$ cat src/rtl/mem_port_arbiter_pkg.sv
// -----------------------------------------------------------------------------
// mem_port_arbiter_pkg
// Shared definitions for the shared-memory port arbiter: FSM state type,
// default sizing constants and the owner-index width helper.
// No ports (package).
// -----------------------------------------------------------------------------
package mem_port_arbiter_pkg;

    // Defaults kept alongside the pool-wide sizing constants.
    localparam int unsigned DEFAULT_PORT_COUNT = 4;
    localparam int unsigned DEFAULT_MAX_HOLD   = 16;

    // Hold counter width; covers the full MAX_HOLD range of 2..255.
    localparam int unsigned HOLD_W = 8;

    typedef enum logic [1:0] {
        StIdle,
        StGrant,
        StGap
    } arb_state_e;

    // Owner index width, never narrower than one bit so a single-port build
    // still has a legal vector.
    function automatic int unsigned idx_width(input int unsigned n);
        return (n > 1) ? $clog2(n) : 1;
    endfunction

endpackage

$ cat src/rtl/mem_port_arbiter_rr_select.sv
// -----------------------------------------------------------------------------
// mem_port_arbiter_rr_select
// Combinational round-robin priority scan: returns the first set request
// starting at the pointer and scanning upward, wrapping modulo N.
// Ports:
//   i_req    [N-1:0]      request vector
//   i_ptr    [IDX_W-1:0]  scan start position (must be < N)
//   o_found               any request set
//   o_idx    [IDX_W-1:0]  selected position (0 when nothing found)
// -----------------------------------------------------------------------------
module mem_port_arbiter_rr_select #(
    parameter int unsigned N     = 4,
    parameter int unsigned IDX_W = 2
) (
    input  logic [N-1:0]     i_req,
    input  logic [IDX_W-1:0] i_ptr,
    output logic             o_found,
    output logic [IDX_W-1:0] o_idx
);

    // Two passes avoid modular arithmetic: first the positions at or above the
    // pointer, then the wrapped positions below it.
    always_comb begin
        o_found = 1'b0;
        o_idx   = '0;
        for (int unsigned p = 0; p < N; p++) begin
            if (!o_found && i_req[p] && (IDX_W'(p) >= i_ptr)) begin
                o_found = 1'b1;
                o_idx   = IDX_W'(p);
            end
        end
        for (int unsigned p = 0; p < N; p++) begin
            if (!o_found && i_req[p]) begin
                o_found = 1'b1;
                o_idx   = IDX_W'(p);
            end
        end
    end

endmodule

$ cat src/rtl/mem_port_arbiter.sv
// -----------------------------------------------------------------------------
// mem_port_arbiter
// Round-robin arbiter for the single shared-memory access port. Grants one
// processor at a time (write wins over read on the same port), bounds the hold
// time while others wait, and inserts a one-cycle turnaround gap between owners.
// Ports:
//   i_clk, i_rstn            clock, asynchronous active-low reset
//   i_req_rd [PORT_COUNT]    per-port read request (level, held until done)
//   i_req_wr [PORT_COUNT]    per-port write request (level, held until done)
//   o_grant_rd [PORT_COUNT]  one-hot registered read grant
//   o_grant_wr [PORT_COUNT]  one-hot registered write grant
//   o_grant_valid            any grant active
//   o_grant_idx [IDX_W]      current owner; meaningful only with o_grant_valid
//   o_preempt                one-cycle pulse when a grant is removed by timeout
// -----------------------------------------------------------------------------
module mem_port_arbiter
    import mem_port_arbiter_pkg::*;
#(
    parameter int unsigned PORT_COUNT = DEFAULT_PORT_COUNT,
    parameter int unsigned MAX_HOLD   = DEFAULT_MAX_HOLD,
    parameter int unsigned IDX_W      = idx_width(PORT_COUNT)
) (
    input  logic                  i_clk,
    input  logic                  i_rstn,
    input  logic [PORT_COUNT-1:0] i_req_rd,
    input  logic [PORT_COUNT-1:0] i_req_wr,
    output logic [PORT_COUNT-1:0] o_grant_rd,
    output logic [PORT_COUNT-1:0] o_grant_wr,
    output logic                  o_grant_valid,
    output logic [IDX_W-1:0]      o_grant_idx,
    output logic                  o_preempt
);

    arb_state_e              r_state;
    logic [IDX_W-1:0]        r_ptr;
    logic [HOLD_W-1:0]       r_hold;
    logic [PORT_COUNT-1:0]   r_grant_rd;
    logic [PORT_COUNT-1:0]   r_grant_wr;
    logic [IDX_W-1:0]        r_grant_idx;
    logic                    r_owner_wr;
    logic                    r_preempt;

    logic [PORT_COUNT-1:0]   w_elig;
    logic                    w_found;
    logic [IDX_W-1:0]        w_sel_idx;
    logic [PORT_COUNT-1:0]   w_sel_mask;
    logic                    w_sel_wr;
    logic [PORT_COUNT-1:0]   w_owner_mask;
    logic                    w_owner_req;
    logic                    w_others;
    logic                    w_timeout;
    logic [IDX_W-1:0]        w_ptr_next;

    assign w_elig = i_req_rd | i_req_wr;

    mem_port_arbiter_rr_select #(
        .N     (PORT_COUNT),
        .IDX_W (IDX_W)
    ) u_rr_select (
        .i_req   (w_elig),
        .i_ptr   (r_ptr),
        .o_found (w_found),
        .o_idx   (w_sel_idx)
    );

    always_comb begin
        w_sel_mask              = '0;
        w_sel_mask[w_sel_idx]   = 1'b1;
        w_owner_mask            = '0;
        w_owner_mask[r_grant_idx] = 1'b1;
    end

    // A port asking for both types is served as a write.
    assign w_sel_wr = i_req_wr[w_sel_idx];

    // Only the granted request type keeps the grant; switching type releases it.
    assign w_owner_req = r_owner_wr ? i_req_wr[r_grant_idx] : i_req_rd[r_grant_idx];

    assign w_others  = |(w_elig & ~w_owner_mask);
    assign w_timeout = (r_hold == HOLD_W'(MAX_HOLD)) && w_others;

    assign w_ptr_next = (r_grant_idx == IDX_W'(PORT_COUNT - 1)) ? '0 : r_grant_idx + 1'b1;

    // r_hold counts granted cycles: 1 in the first granted cycle, saturating at
    // MAX_HOLD, so a contested owner keeps the port for exactly MAX_HOLD cycles.
    always_ff @(posedge i_clk or negedge i_rstn) begin
        if (!i_rstn) begin
            r_state     <= StIdle;
            r_ptr       <= '0;
            r_hold      <= '0;
            r_grant_rd  <= '0;
            r_grant_wr  <= '0;
            r_grant_idx <= '0;
            r_owner_wr  <= 1'b0;
            r_preempt   <= 1'b0;
        end else begin
            r_preempt <= 1'b0;
            unique case (r_state)
                // The gap cycle arbitrates exactly like idle; it only exists so
                // that the grant-free turnaround cycle is visible on the bus.
                StIdle, StGap: begin
                    if (w_found) begin
                        r_state     <= StGrant;
                        r_grant_idx <= w_sel_idx;
                        r_owner_wr  <= w_sel_wr;
                        r_grant_wr  <= w_sel_wr ? w_sel_mask : '0;
                        r_grant_rd  <= w_sel_wr ? '0 : w_sel_mask;
                        r_hold      <= HOLD_W'(1);
                    end else begin
                        r_state <= StIdle;
                        r_hold  <= '0;
                    end
                end
                StGrant: begin
                    if (!w_owner_req || w_timeout) begin
                        r_state    <= StGap;
                        r_grant_rd <= '0;
                        r_grant_wr <= '0;
                        r_hold     <= '0;
                        r_ptr      <= w_ptr_next;
                        // A voluntary release takes precedence over a timeout.
                        r_preempt  <= w_owner_req;
                    end else if (r_hold != HOLD_W'(MAX_HOLD)) begin
                        r_hold <= r_hold + 1'b1;
                    end
                end
                default: begin
                    r_state <= StIdle;
                end
            endcase
        end
    end

    assign o_grant_rd    = r_grant_rd;
    assign o_grant_wr    = r_grant_wr;
    assign o_grant_valid = |(r_grant_rd | r_grant_wr);
    assign o_grant_idx   = r_grant_idx;
    assign o_preempt     = r_preempt;

endmodule

$ cat config.mk
export PLATFORM = asap7
export DESIGN_NAME = mem_port_arbiter
export DESIGN_NICKNAME = d
export VERILOG_FILES = /design/src/rtl/mem_port_arbiter_pkg.sv /design/src/rtl/mem_port_arbiter_rr_select.sv /design/src/rtl/mem_port_arbiter.sv
export SDC_FILE = /design/constraint.sdc
export NUM_CORES = 1
export LEC_CHECK = 0
export ABC_AREA = 1
export BUFFER_PORTS_ARGS = -buffer_cell BUFx4_ASAP7_75t_R
export CAP_MARGIN = 5
export CORE_MARGIN = 1.5
export CORE_UTILIZATION = 55
export CORNER = TC
export DETAILED_ROUTE_END_ITERATION = 7
export GPL_TIMING_DRIVEN = 0
export PLACE_DENSITY = 0.87
export SYNTH_ARGS = -nofsm -noshare
export SYNTH_HDL_FRONTEND = slang
export SYNTH_SLANG_ARGS = --single-unit
$ cat constraint.sdc
# times in ps, capacitances in fF
create_clock -name i_clk -period 550 [get_ports i_clk]
set_input_delay 55 -clock i_clk [delete_from_list [all_inputs] [get_ports i_clk]]
set_output_delay 55 -clock i_clk [all_outputs]
set_load 1 [all_outputs]
==> results.md, run 1 <==
- Run status: finished clean
- R2R Path Start: r_ptr[1]
- TritonCTS Sinks: 24
- Final hold violation count: 0
- Routed wire length: 439 um
- Most used standard cell by instance count after synthesis: NAND2x1
- P_leak: 22.9 nW
- Cell family with the largest share of critical-path delay: compound AO/OA/AOI/OAI gates
- Total number of nets in the final design: 273
- Via count of the first global-routing pass: 1,732
- Overflow after GRT: 0
- Placed wire-length estimate: 373 um
- Primary FF master, synth: DFFASRHQNx1
- Post-CTS Hold Buffers: 0
- Tot Pwr: 0.321 mW
- Detail Route Antenna Nets: 0
- Synth cell count leaders: NAND2x1, INVx1, OAI21x1
- Average footprint of a synthesized cell: 0.128 um2
- Pin count of the biggest net entering global routing: 25
- Maximum clock frequency: 3060 MHz
- Nature of the critical path startpoint: flip-flop
- Main area contributors after synthesis: DFFASRHQNx1, NAND2x1, OAI21x1
- Post-Route Setup TNS: 0 ps
- Postcts setup bufs: 0
- Cell at the slowest stage of the critical path: DFFASRHQNx1
- Headroom to the max-slew limit: 78.6%
- Die outline height: 10.1 um
- Clock period minus worst slack: 327 ps
- Cell at the root of the clock tree: BUFx2
- Path type of the worst min-delay path: in -> async
- Routability congestion estimate from global placement: 0.502
- Count of antenna diodes in the layout: 0
- Arrival time at the worst endpoint: 359 ps
- End of the worst register-to-register path: o_grant_wr[3]
- Wire length per cell after detailed routing: 1.41 um
- Wire length of the first global-routing pass: 770 um
- Portion of the clock cycle consumed by the worst path in the final layout: 59.5%
- Critical path depth in cells: 8
- Initial Utilization: 58.0%
- Layout area overhead: 18.2%
- Critical path, cell by cell: NOR2x1 > OAI21x1 > NOR2x1 > NAND2x1 > OAI21x1 > AOI21x1 > NOR2x2 > OAI21x1
- Worst hold slack after final layout: 4.65 ps
- Iteration-0 DRC Markers: 29
- Number of distinct standard cells referenced by the synthesized netlist: 28
- Worst path buffer plus inverter count: 0
- Critical Path Most Common Cell: OAI21x1
- YS warnings: 1
- Area leader, netlist: DFFASRHQNx1
- Fraction of the yosys area taken by sequential cells: 33.1%
- Final setup fails: 0
- Top-area cell type share of the netlist area: 33.1%
- Maximum vdd ir drop: 2060 uV
- Slew at the pin closest to its max-slew limit: 68.6 ps
- Max-cap violations: 0
- Worst Reg2Reg Path Length in Cells: 8
- Number of top-level design ports: 22
- Instance count of the mapped netlist: 214
- Cell Rows: 25
- Largest incremental delay on the critical path: 88 ps
- Type of element capturing the critical path: flip-flop
- Register bit count reported by yosys: 24
- Power per cell area: 9870 nW/um2
- Overall Global Routing Usage: 5.77%
- Max Slew Vio Count: 0
- Critical setup path kind: reg -> reg
- Count of filler cells inserted in the layout: 270
- TritonCTS Buffers: 3
- Count of unresolved DRC violations after routing: 0
- Post-Synthesis Cell Area: 27.5 um2
- Routed via count divided by cell count: 5.83
- Required arrival time at the worst endpoint: 582 ps
- First-pass iteration count of the detailed router: 3
- Max clock buf depth: 2
- Chip Width: 10.1 um
- Share of final-layout standard cells stronger than drive strength 1: 19.8%
- Register-to-register setup slack: 223 ps
- Std-Cell Core Area: 47.4 um2
- FFs w/ async S/R, synth: 100%
- RSZ-0062 raised after global routing: false
- Setup slack after layout: 223 ps
- Clock skew: 5.10 ps
- Clock tree from TritonCTS: done
- Pre-CTS worst setup slack: 224 ps
- Util after Layout: 68.6%
- Worst-path clk slew: 41 ps
- Cts repair resizes: 0
- Port Buffer Count: 21
- Vias after detailed routing: 1,820
- Critical Path Fanout Max: 5
- Clock H-tree levels: 1
- Die outline area: 101 um2
- Clock insertion delay at the later pin of the skew report: 49 ps
## worst register-to-register path, delay by kind of cell (launching register included)
kind             cells  stage delay [ps]
AO/OA/AOI/OAI        4              116
AND/OR/NAND/NOR      4              107
flip-flops           1               88
## how the worst max path moves through the flow
stage	slack, ps	start	end
2_1_floorplan	254	r_ptr[1]	o_grant_wr[3]
3_3_place_gp	229	r_ptr[1]	o_grant_wr[3]
6_report	223	r_ptr[1]	o_grant_wr[3]
4_1_cts	222	r_ptr[1]	o_grant_wr[3]
5_1_grt	210	r_ptr[1]	o_grant_wr[3]
3_5_place_dp	224	r_ptr[1]	r_owner_wr
## routing by layer
metal / share of wire, % / vias up / wire length (um) / GRT usage [%]
M6: 0 / 0 / 0 / 0
M3: 53 / 69 / 233 / 12.2
M1: - / 738 / - / -
M5: 2.7 / 0 / 12 / 1.96
M2: 37 / 999 / 164 / 12.6
M7: 0 / - / 0 / 0
M4: 6.6 / 14 / 29 / 1.13
## per-stage QoR
stage | instances | cell area, um2
final | 312 | 32.5
after CTS | 312 | 32.5
after detailed placement | 308 | 32.1
after floorplan | 237 | 28.5
after global routing | 312 | 32.5
after global placement | 308 | 32.1
## area by class of cell
class	count	area [um2]	share of cell area, %
Inverter	39	2.00	6.15
Tie cell	24	1.05	3.23
Multi-Input combinational cell	147	15.8	48.6
Sequential cell	24	9.10	28.0
Clock buffer	4	0.394	1.21
Buffer	3	0.554	1.71
Tap cell	50	1.46	4.49
Timing Repair Buffer	21	2.14	6.60
## cells in the final DEF (no fill, tap or decap), types with 5 or more instances in the layout
| cell type | n |
|---|---|
| NOR2x1 | 27 |
| TIEHIx1 | 24 |
| NAND2x1 | 39 |
| OAI21x1 | 28 |
| INVx1 | 34 |
| OR3x1 | 6 |
| XOR2x2 | 5 |
| AOI21x1 | 14 |
| BUFx4 | 21 |
| NOR2x2 | 8 |
| DFFASRHQNx1 | 24 |
## where the power goes
part           leakage, nW  internal (mW)  total (mW)  switching, mW
Clock                0.443         0.0118      0.0270         0.0153
Combinational         18.7         0.0841       0.216          0.132
Sequential            3.71         0.0633      0.0777         0.0144
## state kept, by name, summed over array words and instances, names as in the netlist
name and cells:
r_owner_wr 1, r_state 2, o_grant_rd 4, r_hold 8, o_grant_idx 2, o_preempt 1
r_ptr 2, o_grant_wr 4
## logic make-up after synthesis
family,after synthesis,share of synthesized area [%]
other cells,1,0.159
flops,24,33.1
compound gates,47,19.8
xor+xnor,7,4.08
buf+inv,42,9.28
simple gates,93,33.6
Note: power is estimated with default switching activity, not from simulation.
==> run 2: changes to the inputs <==
==> constraint.sdc (replaced) <==
# times in ps, capacitances in fF
create_clock -name i_clk -period 345 [get_ports i_clk]
set_input_delay 34.5 -clock i_clk [delete_from_list [all_inputs] [get_ports i_clk]]
set_output_delay 34.5 -clock i_clk [all_outputs]
set_load 1 [all_outputs]
==> run 2 against run 1 <==
- cell count increased by 0.64%
- clock skew decreased by 0.55 ps
- worst hold slack improved by 12 ps
- power increased by 60%
- flip-flop and latch count unchanged
==> results.md, run 2 (synthesis gave the netlist of run 1 again) <==
- Critical Path Most Common Cell: OAI21x1
- Total number of nets in the final design: 275
- Placed wire-length estimate: 373 um
- First-pass iteration count of the detailed router: 2
- Critical path, cell by cell: NOR2x1 > OAI21x1 > NOR2x1 > NAND2x1 > OAI21x1 > AOI21x1 > NOR2x2 > OAI21x1
- TritonCTS Sinks: 24
- Headroom to the max-slew limit: 78.7%
- Type of element capturing the critical path: flip-flop
- Routability congestion estimate from global placement: 0.502
- Share of total power in sequential cells: 24.2%
- Port Buffer Count: 21
- Routed wire length: 441 um
- Share of final-layout standard cells stronger than drive strength 1: 20.5%
- Cell Rows: 25
- Nature of the critical path startpoint: flip-flop
- Internal portion of total power: 0.254 mW
- P_leak: 23.0 nW
- Iteration-0 DRC Markers: 43
- Run status: finished clean
- Wire length per cell after detailed routing: 1.40 um
- Sequential cell area: 9.10 um2
- Switching power total: 0.258 mW
- R2R Path Start: r_ptr[1]
- Pre-CTS worst setup slack: 18.9 ps
- Critical Path Fanout Max: 5
- Area taken by multi-input logic gates: 15.8 um2
- Number of top-level design ports: 22
- Max-cap violations: 0
- Count of antenna diodes in the layout: 0
- Max Slew Vio Count: 0
- Clock skew: 4.55 ps
- Via count of the first global-routing pass: 1,736
- Final hold violation count: 0
- Cell at the slowest stage of the critical path: DFFASRHQNx1
- Count of unresolved DRC violations after routing: 0
- Postcts setup bufs: 0
- Clock power share: 8.4%
- Critical setup path kind: reg -> reg
- End of the worst register-to-register path: o_grant_wr[1]
- Routed via count divided by cell count: 5.88
- Power per cell area: 15,700 nW/um2
- Count of filler cells inserted in the layout: 267
- Initial Utilization: 58.0%
- Worst-path clk slew: 40 ps
- Wire length of the first global-routing pass: 772 um
- Setup slack after layout: 16.5 ps
- Die outline height: 10.1 um
- Post-Route Setup TNS: 0 ps
- Overall Global Routing Usage: 5.79%
- Detail Route Antenna Nets: 0
- Clock insertion delay at the later pin of the skew report: 49 ps
- Clock tree from TritonCTS: done
- Maximum vdd ir drop: 3290 uV
- Maximum clock frequency: 3040 MHz
- Path type of the worst min-delay path: in -> async
- Register-to-register setup slack: 16 ps
- Layout area overhead: 18.7%
- Vias after detailed routing: 1,847
- Cts repair resizes: 0
- Clock H-tree levels: 1
- Required arrival time at the worst endpoint: 377 ps
- TritonCTS Buffers: 3
- Post-CTS Hold Buffers: 1
- Portion of the clock cycle consumed by the worst path in the final layout: 95.2%
- Overflow after GRT: 0
- Slew at the pin closest to its max-slew limit: 68.3 ps
- Reg with most FFs: r_hold
- Most common cell after layout, fill and taps aside: NAND2x1
- Switching share of total power: 50.4%
- Worst Reg2Reg Path Length in Cells: 8
- Top library cells by usage in the layout, fill and taps aside: NAND2x1, INVx1, OAI21x1
- RSZ-0062 raised after global routing: false
- Largest incremental delay on the critical path: 88 ps
- Max clock buf depth: 2
- Arrival time at the worst endpoint: 360 ps
- Die outline area: 101 um2
- Cell at the root of the clock tree: BUFx2
- Final setup fails: 0
- Flip-flop count of the largest register after layout: 8
- Std-Cell Core Area: 47.4 um2
- Pin count of the biggest net entering global routing: 25
- Relative contribution of combinational cells to total power: 67.4%
- Chip Width: 10.1 um
- Clock period minus worst slack: 329 ps
-- run 2: worst max-delay path: cells and delay by family, from the launching register on --
kind	cells	cell delay (ps)
AO/OA/AOI/OAI	4	115
AND/OR/NAND/NOR	4	105
flip-flops	1	88
-- run 2: layer usage --
layer | vias to the layer above | wire (um) | global-route usage [%]
M7 | - | 0 | 0
M6 | 0 | 0 | 0
M5 | 0 | 13 | 1.96
M4 | 14 | 34 | 1.13
M3 | 89 | 232 | 12.3
M2 | 1002 | 161 | 12.6
M1 | 742 | - | -
-- run 2: power groups by stage --
stage               Clock (mW)  Sequential, mW  Combinational, mW
floorplan                    0           0.124              0.285
global placement             0           0.126              0.343
detailed placement           0           0.127              0.346
CTS                     0.0438           0.124              0.347
global route            0.0459           0.126              0.363
finish                  0.0431           0.124              0.345
-- run 2: layout make-up --
type / count / area share, %
tap: 50 / 4.47
multi-input combinational: 147 / 48.4
inverter: 39 / 6.12
timing repair buffer: 23 / 7.02
sequential: 24 / 27.9
clock buffer: 4 / 1.21
tie: 24 / 3.22
buffer: 3 / 1.70
-- run 2: through the flow --
| step | std cells | hold slack (ps) | total power [mW] | util (%) | cell area, um2 |
|---|---|---|---|---|---|
| final | 314 | 16.2 | 0.512 | 68.9 | 32.6 |
| after detailed placement | 308 | 47.7 | 0.473 | 67.7 | 32.1 |
| after global routing | 314 | 15.8 | 0.535 | 68.9 | 32.6 |
| after CTS | 313 | 1.50 | 0.515 | 68.7 | 32.6 |
| after global placement | 308 | 47.2 | 0.469 | 67.7 | 32.1 |
| after floorplan | 237 | 13.3 | 0.408 | - | 28.5 |
-- run 2: worst max path at each step --
stage                        start             to  slack, ps
after floorplan           r_ptr[1]  o_grant_wr[3]         49
after global placement    r_ptr[1]  o_grant_wr[3]         24
after detailed placement  r_ptr[1]     r_owner_wr         19
after CTS                 r_ptr[1]  o_grant_wr[3]         17
after global routing      r_ptr[1]  o_grant_wr[3]          5
final                     r_ptr[1]  o_grant_wr[1]         16
==> run 3: changes to the inputs <==
==> constraint.sdc (replaced) <==
# times in ps, capacitances in fF
create_clock -name i_clk -period 320 [get_ports i_clk]
set_input_delay 32 -clock i_clk [delete_from_list [all_inputs] [get_ports i_clk]]
set_output_delay 32 -clock i_clk [all_outputs]
set_load 1 [all_outputs]
==> run 3 against run 2 <==
- final area up 1.3%
- cell count up 1.6%
- largest cell class unchanged
- die area unchanged
- highest routed layer unchanged
- sequential share of layout area down 0.36 points
- worst hold slack worse by 5.5 ps
==> results.md, run 3 (synthesis gave the netlist of run 1 again) <==
- Initial Utilization: 58.0%
- Overall Global Routing Usage: 5.91%
- R2R Path Start: o_grant_idx[0]
- Overflow after GRT: 0
- Final setup fails: 0
- Final hold violation count: 0
- Std-Cell Core Area: 47.4 um2
- Die outline height: 10.1 um
- Clock period minus worst slack: 307 ps
- Util after Layout: 69.8%
- Clock insertion delay at the later pin of the skew report: 49 ps
- Cell at the root of the clock tree: BUFx2
- Routability congestion estimate from global placement: 0.502
- Iteration-0 DRC Markers: 37
- Required arrival time at the worst endpoint: 350 ps
- Total number of nets in the final design: 280
- Pin count of the biggest net entering global routing: 18
- Wire length per cell after detailed routing: 1.42 um
- P_leak: 23.5 nW
- Max clock buf depth: 2
- Max Slew Vio Count: 0
- Maximum clock frequency: 3260 MHz
- Clock skew: 4.54 ps
- Finished Layout Cells: 319
- Flip-flop count of the largest register after layout: 8
- Path type of the worst min-delay path: in -> async
- Top library cells by usage in the layout, fill and taps aside: NAND2x1, INVx1, OAI21x1
- Max-cap violations: 0
- Total instance count after detailed placement: 308
- Power per cell area: 17,100 nW/um2
- Pre-CTS worst setup slack: -6.10 ps
- Setup slack after layout: 13.2 ps
- Via count of the first global-routing pass: 1,758
- Run status: finished clean
- Arrival time at the worst endpoint: 337 ps
- Clock tree from TritonCTS: done
- RSZ-0062 raised after global routing: false
- Crit path from: o_grant_idx[0]
- Maximum vdd ir drop: 3560 uV
- First-pass iteration count of the detailed router: 2
- Most common cell after layout, fill and taps aside: NAND2x1
- Worst-path clk slew: 40 ps
- Worst Reg2Reg Path Length in Cells: 11
- Layout area overhead: 20.3%
- Cts repair resizes: 0
- Routed via count divided by cell count: 5.90
- End of the worst register-to-register path: r_hold[2]
- Type of element capturing the critical path: flip-flop
- Die outline area: 101 um2
- TritonCTS Sinks: 24
- Reg with most FFs: r_hold
- TritonCTS Buffers: 3
- Vias after detailed routing: 1,881
- Clock H-tree levels: 1
- Chip Width: 10.1 um
- Critical Path Fanout Max: 9
- Port Buffer Count: 21
- Count of antenna diodes in the layout: 0
- Portion of the clock cycle consumed by the worst path in the final layout: 95.9%
- Detail Route Antenna Nets: 0
- Nature of the critical path startpoint: flip-flop
- Share of final-layout standard cells stronger than drive strength 1: 21.9%
- Number of top-level design ports: 22
- Routed wire length: 452 um
- Cell Rows: 25
- Register-to-register setup slack: 13 ps
- Critical setup path kind: reg -> reg
- Placed wire-length estimate: 373 um
- Wire length of the first global-routing pass: 786 um
- Count of unresolved DRC violations after routing: 0
- Termination of the worst setup path: r_hold[2]
- Slew at the pin closest to its max-slew limit: 67.6 ps
- Headroom to the max-slew limit: 78.9%
## run 3: cell types whose count changed in the layout (fill, tap and decap cells not counted)
cell	change
BUFx3	+4
BUFx2	+1
## run 3: what timing repair did
| action | in CTS | in global routing |
|---|---|---|
| setup endpoints to repair | 4 | 6 |
| hold endpoints to repair | 24 | 0 |
| hold buffers | 3 | 0 |
| setup buffers | 1 | 3 |
| pin swaps | 0 | 1 |
## run 3: through the flow
stage	power [mW]	hold WS (ps)	cell area [um2]	setup TNS [ps]
4_1_cts	0.558	10.6	32.8	0
3_5_place_dp	0.509	45.2	32.1	-20.4
6_report	0.565	10.6	33.1	0
5_1_grt	0.591	9.31	33.1	0
3_3_place_gp	0.506	44.7	32.1	-1.73
2_1_floorplan	0.440	10.8	28.5	0
## run 3: metal layers
metal	routed length (um)	GRT usage [%]
M4	31	1.13
M3	237	12.5
M6	0	0
M2	169	12.9
M7	0	0
M5	12	1.96
## run 3: how the worst min path moves through the flow
stage	end	slack (ps)	depth (start not counted)
floorplan	o_grant_idx[0]	11	0
global placement	o_grant_rd[0]	45	1
detailed placement	o_grant_wr[0]	45	1
CTS	o_grant_idx[0]	11	3
global route	o_grant_idx[0]	9	3
finish	o_grant_idx[0]	11	3
## run 3: where the power goes
group	leakage, nW	internal (mW)	total, mW	switching, mW
Combinational	19.4	0.155	0.388	0.233
Sequential	3.71	0.109	0.131	0.0221
Clock	0.443	0.0202	0.0464	0.0262
## run 3: area by class of cell
type | count | area [um2]
multi-input combinational | 147 | 15.8
tie | 24 | 1.05
fill | 270 | 14.3
buffer | 3 | 0.554
tap | 50 | 1.46
sequential | 24 | 9.10
clock buffer | 4 | 0.394
inverter | 39 | 2.00
timing repair buffer | 28 | 2.71
## run 3: worst max-delay path, cell delays in order (launching register included)
cell         delay [ps]
DFFASRHQNx1          76
BUFx12f              28
INVx11               12
NAND2x1              10
AOI21x1              14
OAI21x1              16
NAND2x1              24
AOI21x1              15
BUFx6f               27
NOR2x2               26
INVx2                19
OAI21x1              14
